### src/rtl/traffic_pkg.sv
// Shared definitions for the traffic-light controller and its input stage.
package traffic_pkg;

  typedef enum logic [1:0] {
    GREEN  = 2'd0,
    YELLOW = 2'd1,
    RED    = 2'd2
  } light_t;

  localparam int DEB_CYCLES_DEF  = 4;
  localparam int HOLD_CYCLES_DEF = 8;
  localparam int CNT_W_DEF       = 4;

endpackage

### src/rtl/in_debounce.sv
// Two-flop synchroniser followed by a counting debouncer for one raw input.
module in_debounce #(
  parameter int DEB_CYCLES = 4,
  parameter int CNT_W      = 4
) (
  input  logic clk,
  input  logic reset,
  input  logic raw,
  output logic deb
);

  logic             s1_reg;
  logic             s2_reg;
  logic             deb_reg;
  logic [CNT_W-1:0] cnt_reg;

  always_ff @(posedge clk or posedge reset) begin
    if (reset) begin
      s1_reg  <= 1'b0;
      s2_reg  <= 1'b0;
      deb_reg <= 1'b0;
      cnt_reg <= '0;
    end else begin
      s1_reg <= raw;
      s2_reg <= s1_reg;
      // the counter only advances on an unbroken run of disagreement
      if (s2_reg == deb_reg) begin
        cnt_reg <= '0;
      end else if (cnt_reg == CNT_W'(DEB_CYCLES - 1)) begin
        deb_reg <= s2_reg;
        cnt_reg <= '0;
      end else begin
        cnt_reg <= cnt_reg + 1'b1;
      end
    end
  end

  assign deb = deb_reg;

endmodule

### src/rtl/traffic_input_cond.sv
// Conditions raw sensors and buttons into stretched traffic flags and
// single-cycle parade/release pulses for the traffic-light FSMs.
module traffic_input_cond
  import traffic_pkg::*;
#(
  parameter int DEB_CYCLES  = DEB_CYCLES_DEF,
  parameter int HOLD_CYCLES = HOLD_CYCLES_DEF,
  parameter int CNT_W       = CNT_W_DEF
) (
  input  logic clk,
  input  logic reset,
  input  logic sa_raw,
  input  logic sb_raw,
  input  logic p_btn,
  input  logic r_btn,
  output logic ta,
  output logic tb,
  output logic p,
  output logic r
);

  logic [3:0] raw_vec;
  logic [3:0] deb_vec;
  logic [1:0] stretch;
  logic [1:0] btn_d_reg;

  assign raw_vec = {r_btn, p_btn, sb_raw, sa_raw};

  genvar gi;
  generate
    for (gi = 0; gi < 4; gi++) begin : g_chan
      in_debounce #(
        .DEB_CYCLES(DEB_CYCLES),
        .CNT_W     (CNT_W)
      ) u_deb (
        .clk  (clk),
        .reset(reset),
        .raw  (raw_vec[gi]),
        .deb  (deb_vec[gi])
      );
    end

    for (gi = 0; gi < 2; gi++) begin : g_stretch
      logic [CNT_W-1:0] hold_reg;

      // Reloading while deb is high means the edge on which deb falls leaves
      // hold at HOLD_CYCLES; while deb is high the OR below masks hold anyway.
      always_ff @(posedge clk or posedge reset) begin
        if (reset) begin
          hold_reg <= '0;
        end else if (deb_vec[gi]) begin
          hold_reg <= CNT_W'(HOLD_CYCLES);
        end else if (hold_reg != '0) begin
          hold_reg <= hold_reg - 1'b1;
        end
      end

      assign stretch[gi] = deb_vec[gi] | (hold_reg != '0);
    end
  endgenerate

  always_ff @(posedge clk or posedge reset) begin
    if (reset) begin
      btn_d_reg <= '0;
    end else begin
      btn_d_reg <= deb_vec[3:2];
    end
  end

  assign ta = stretch[0];
  assign tb = stretch[1];
  // release outranks parade when both rise together
  assign r  = deb_vec[3] & ~btn_d_reg[1];
  assign p  = deb_vec[2] & ~btn_d_reg[0] & ~r;

endmodule

### config.mk
export PLATFORM = asap7
export DESIGN_NAME = traffic_input_cond
export DESIGN_NICKNAME = d
export VERILOG_FILES = /design/src/rtl/traffic_pkg.sv /design/src/rtl/in_debounce.sv /design/src/rtl/traffic_input_cond.sv
export SDC_FILE = /design/constraint.sdc
export NUM_CORES = 1
export LEC_CHECK = 0
export BUFFER_PORTS_ARGS = -buffer_cell BUFx4_ASAP7_75t_R
export CAP_MARGIN = 20
export CORE_UTILIZATION = 43
export CORNER = TC
export DETAILED_ROUTE_END_ITERATION = 10
export SLEW_MARGIN = 20
export SYNTH_ARGS = -nofsm -noshare
export SYNTH_HDL_FRONTEND = slang
export SYNTH_SLANG_ARGS = --single-unit
### constraint.sdc
# times in ps, capacitances in fF
create_clock -name clk -period 140 [get_ports clk]
set_input_delay 7 -clock clk [delete_from_list [all_inputs] [get_ports clk]]
set_output_delay 7 -clock clk [all_outputs]
set_load 3 [all_outputs]
-- Yosys cells after proc, flatten, opt, wreduce, memory -nomap -nowiden
Index checks and enable logic that the tools add are counted.
- $add $sub $neg: 6
- equal/unequal tests: 8
- multiplexer cells: 12
- bitwise operators: 12
- reductions and logical operators: 8
- operators with widths (kind ; number):
    two-way mux 4 bit ; 12
    adder 4 x 1 -> 4 bit, second input constant ; 4
    equality test 4 x 2 -> 1 bit, second input constant ; 4
    AND reduction 2 bit ; 4
    nonzero test 4 bit ; 2
    subtractor 4 x 1 -> 4 bit, second input constant ; 2
    inverter 1 bit ; 7
    equality test 1 bit ; 4
    nonzero test 2 bit ; 2
    AND 1 bit ; 3
    bitwise OR 1 bit ; 2
- flip-flop bits (word level): 38
- input bits: 6
- word-level logic and storage cells: 65

-- Depth between registers and ports, before layout
- depth after elaboration: 4
- mapped depth: 3
- gate-level depth less buffers: 3

-- Cells and area by module
Synthesis repeated with hierarchy kept, for this count alone.
- cell total of the unflattened synthesis: 153
- area total of the unflattened synthesis: 24.699 um^2
- modules (own cells, without submodules) (module ; times used ; cells an instance ; area each (um^2)):
    in_debounce ; 4 ; 27 ; 4.491
    traffic_input_cond ; 1 ; 45 ; 6.736

-- Worst setup path before layout
No wires, ideal clock.
- kind: register to register
- start: register g_chan[1].u_deb.cnt_reg[0]
- end: register g_chan[1].u_deb.cnt_reg[2]
- arrival time: 144.9 ps
- slack: -23.8 ps
- stages on the path, launching flop included: 4
- path buffers: 0
- clock period less this slack: 163.8 ps
- path through: DFFASRHQNx1 > NOR2x1 > AND3x1 > OA21x2
- word-level cells in the longest chain between the ends: 3
- elaborated cells between the ends (all ways): 4
- RTL lines (what ; RTL line ; text):
    from (decl) ; in_debounce.sv:15 ; logic [CNT_W-1:0] cnt_reg;
    from (signal assigned) ; in_debounce.sv:33 ; cnt_reg <= cnt_reg + 1'b1;
    adder 4 x 1 -> 4 bit or equality test 4 x 2 -> 1 bit (tied branches) ; in_debounce.sv:33, in_debounce.sv:29 ;
    two-way mux 4 bit * ; in_debounce.sv:29 ; end else if (cnt_reg == CNT_W'(DEB_CYCLES - 1)) begin
    two-way mux 4 bit * ; in_debounce.sv:27 ; if (s2_reg == deb_reg) begin
Mark *: on every way between the ends. The rest lies on a longest branch, timed or not.
A chain may end at the register's enable or synchronous reset.

-- Worst setup path in the final report
- start: register g_stretch[1].hold_reg[2]
- end: output tb
- word-level cells in the longest chain between the ends: 2
- RTL lines (what ; RTL line ; text):
    from (decl) ; traffic_input_cond.sv:44 ; logic [CNT_W-1:0] hold_reg;
    from (signal assigned) ; traffic_input_cond.sv:52 ; hold_reg <= CNT_W'(HOLD_CYCLES);
    from (signal assigned) ; traffic_input_cond.sv:54 ; hold_reg <= hold_reg - 1'b1;
    nonzero test 4 bit ; traffic_input_cond.sv:58 ; assign stretch[gi] = deb_vec[gi] | (hold_reg != '0);
    bitwise OR 1 bit ; traffic_input_cond.sv:58 ;
    to (decl) ; traffic_input_cond.sv:17 ; output logic tb,
Every way passes these cells.

==> results.sh <==
export IMPL_outcome="finished with violations"
export IMPL_violations="setup timing"
export IMPL_relSlewSlack_pct=80.8
export IMPL_post_place_ws_ps=-29.4
export IMPL_diodes=0
export IMPL_dieArea_sq_um=90.5
export IMPL_drt_total_wl_microns=379
export IMPL_period_share_pct=144
export IMPL_vias_per_cell=5.30
export IMPL_rrSetupSlack_ps=-48
export IMPL_largest_register_ff_count=16
export IMPL_yosysMostFrequentCell="DFFASRHQNx1"
export IMPL_area_growth_pct=42.6
export IMPL_reg2regPathDepth=5
export IMPL_fmax_mhz=4960
export IMPL_finClkSkew_ps=5.74
export IMPL_dp_cells=267
export IMPL_critPathTopFamily="flip-flops"
export IMPL_final_util_pct=63.7
export IMPL_slowest_stage="DFFASRHQNx1"
export IMPL_r2r_end="g_stretch[1].hold_reg[1]"
export IMPL_power_total_mw=1.29
export IMPL_min_period_ps=202
export IMPL_grtUsageTotal_pct=5.83
export IMPL_cts_buffers=5
export IMPL_drv_cap=0
export IMPL_synth_top_area_cell="DFFASRHQNx1"
export IMPL_power_density_mw_per_mm2=37300
export IMPL_port_buffers=9
export IMPL_pin_count=10
export IMPL_finalSetupTns_ps=-946
export IMPL_num_rows=27
export IMPL_vias=1621
export IMPL_hold_violations=0
export IMPL_hp_start="r_btn"
export IMPL_clk_path_buf_depth=2
export IMPL_wl_per_cell_microns=1.24
export IMPL_design_area_sq_um=34.6
export IMPL_holdWs_ps=7.28
export IMPL_rsz0062_at_grt="true"
export IMPL_core_area_sq_um=54.3
export IMPL_setup_violations=32
export IMPL_power_leakage_nw=26.4
export IMPL_ys_async_sr_fraction_pct=100
export IMPL_syn_area_sq_um=24.3
export IMPL_grt_max_degree=39
export IMPL_clock_latency_ps=53
export IMPL_ys_top_cells_by_area="DFFASRHQNx1, OA21x2, AOI21x1"
export IMPL_yosys_warnings=1
export IMPL_first_global_vias=1628
export IMPL_synth_distinct_cells=21
export IMPL_crit_fanout=2
export IMPL_place_gp_congestion=0.537
export IMPL_synth_top_cell_area_share_pct=59.3
export IMPL_grt_pass1_wl_microns=660
export IMPL_placed_area_sq_um=30.7
export IMPL_layout_cells_non_filler=306
export IMPL_cpPeakStageDelay_ps=71
export IMPL_cp_arrival_ps=195
export IMPL_synth_common_cells="DFFASRHQNx1, INVx1, OA21x2, AND3x1, AOI21x1"
export IMPL_place_hpwl_microns=262
export IMPL_initial_core_util_pct=44.7
export IMPL_antenna_left=0
export IMPL_yosys_register_bits=38
export IMPL_holdPathStages=4
export IMPL_cts_sinks=38
export IMPL_num_nets_final=257
export IMPL_synth_main_ff_cell="DFFASRHQNx1"
export IMPL_setup_ws_ps=-61.7
export IMPL_cp_num_buf_inv=2
export IMPL_htreeDepth=2
export IMPL_endpoint_kind="output pin"
export IMPL_clockRootBuffer="BUFx2"
export IMPL_min_to="g_chan[3].u_deb.s1_reg"
export IMPL_rr_startpoint="g_stretch[1].hold_reg[2]"
export IMPL_netlist_instances=144
export IMPL_start_kind="register"
export IMPL_cts_tree="done"
export IMPL_grt_remaining_overflow=0
export IMPL_drive_gt1_share_pct=46.8
export IMPL_peakVddDrop_uv=7120
export IMPL_path_cells="AND5x2, INVx2, BUFx6f"
export IMPL_die_y_microns=9.51
export IMPL_drtIter0Drc=30
export IMPL_drc=0
export IMPL_ys_seq_area_share_pct=59.3
export IMPL_hold_class="primary input to register"
export IMPL_clk_pin_slew_ps=35
export IMPL_tightest_slew_ps=61.4
export IMPL_worstSetupPathType="register to output pin"
export IMPL_fp_dieW_microns=9.51
export IMPL_slew_viol_final=0
export IMPL_required_ps=133
export IMPL_syn_avg_cell_area_sq_um=0.169
export IMPL_first_pass_iters=4
[logic make-up (layout without fill, tap and decap cells)]
family / count (synthesis) / count (layout) / synth area share [%]
AOI/OAI and AO/OA: 28 / 28 / 12.7
xor gates and xnor gates: 8 / 8 / 5.41
buffers and inverters: 25 / 96 / 5.35
DFF: 38 / 38 / 59.3
other: 1 / 38 / 0.180
and+or+nand+nor: 44 / 44 / 17.0
[placed cells by master (no fill, tap or decap), types with 2 or more instances in the layout]
cell,count
BUFx6f,10
AND2x2,9
OR4x1,4
INVx1,15
OA21x2,12
TIEHIx1,38
XOR2x1,2
BUFx4,5
AOI21x1,10
INVx2,7
AND3x1,11
DFFASRHQNx1,38
OA211x2,4
OAI21x1,2
AND4x1,5
NOR2x2,3
BUFx2,20
BUFx3,37
NOR2x1,7
XOR2x2,6
[how the worst max path moves through the flow]
stage / cells after the start / endpoint / startpoint
after floorplan: 3 / g_chan[1].u_deb.cnt_reg[2] / g_chan[1].u_deb.cnt_reg[0]
after global placement: 3 / g_chan[2].u_deb.cnt_reg[2] / g_chan[2].u_deb.cnt_reg[0]
after detailed placement: 3 / g_chan[2].u_deb.cnt_reg[2] / g_chan[2].u_deb.cnt_reg[0]
after CTS: 3 / tb / g_stretch[1].hold_reg[2]
after global routing: 3 / tb / g_stretch[1].hold_reg[2]
final: 3 / tb / g_stretch[1].hold_reg[2]
[routing by layer]
metal	GRT usage (%)	wire (microns)	up-vias
M7	0	0	-
M6	0	0	0
M5	1.78	7	0
M4	2.39	23	9
M3	12.9	209	54
M2	11.2	137	911
M1	-	-	647
[worst register-to-register path: stages, from the launching register on]
cell and delay (ps):
DFFASRHQNx1 73, BUFx3 28, BUFx6f 19, INVx2 7, OA211x2 23, OA21x2 21
[layout make-up]
| cell class | count | area (sq um) |
|---|---|---|
| multi-input cells | 80 | 8.88 |
| clock buffers | 8 | 0.816 |
| flip-flops and latches | 38 | 14.4 |
| tie cells | 38 | 1.66 |
| well taps | 54 | 1.57 |
| inverters | 22 | 1.06 |
| repair buffers | 66 | 6.23 |
| fillers | 263 | 19.7 |
[report_power, final]
group	switching (mW)	total, mW	leakage, nW	internal [mW]
Clock	0.101	0.198	0.955	0.0969
Sequential	0.0717	0.458	6.33	0.386
Combinational	0.251	0.636	19.1	0.385
[timing repair]
item / 4_1_cts / 5_1_grt
setup buffers: 18 / 1
resized for setup: 18 / 4
cloned: 0 / 0
hold buffers: 14 / 0
hold endpoints to repair: 42 / 0
setup endpoints to repair: 31 / 32
pin swaps: 22 / 7
No activity file was read; power rests on OpenSTA's default activity.
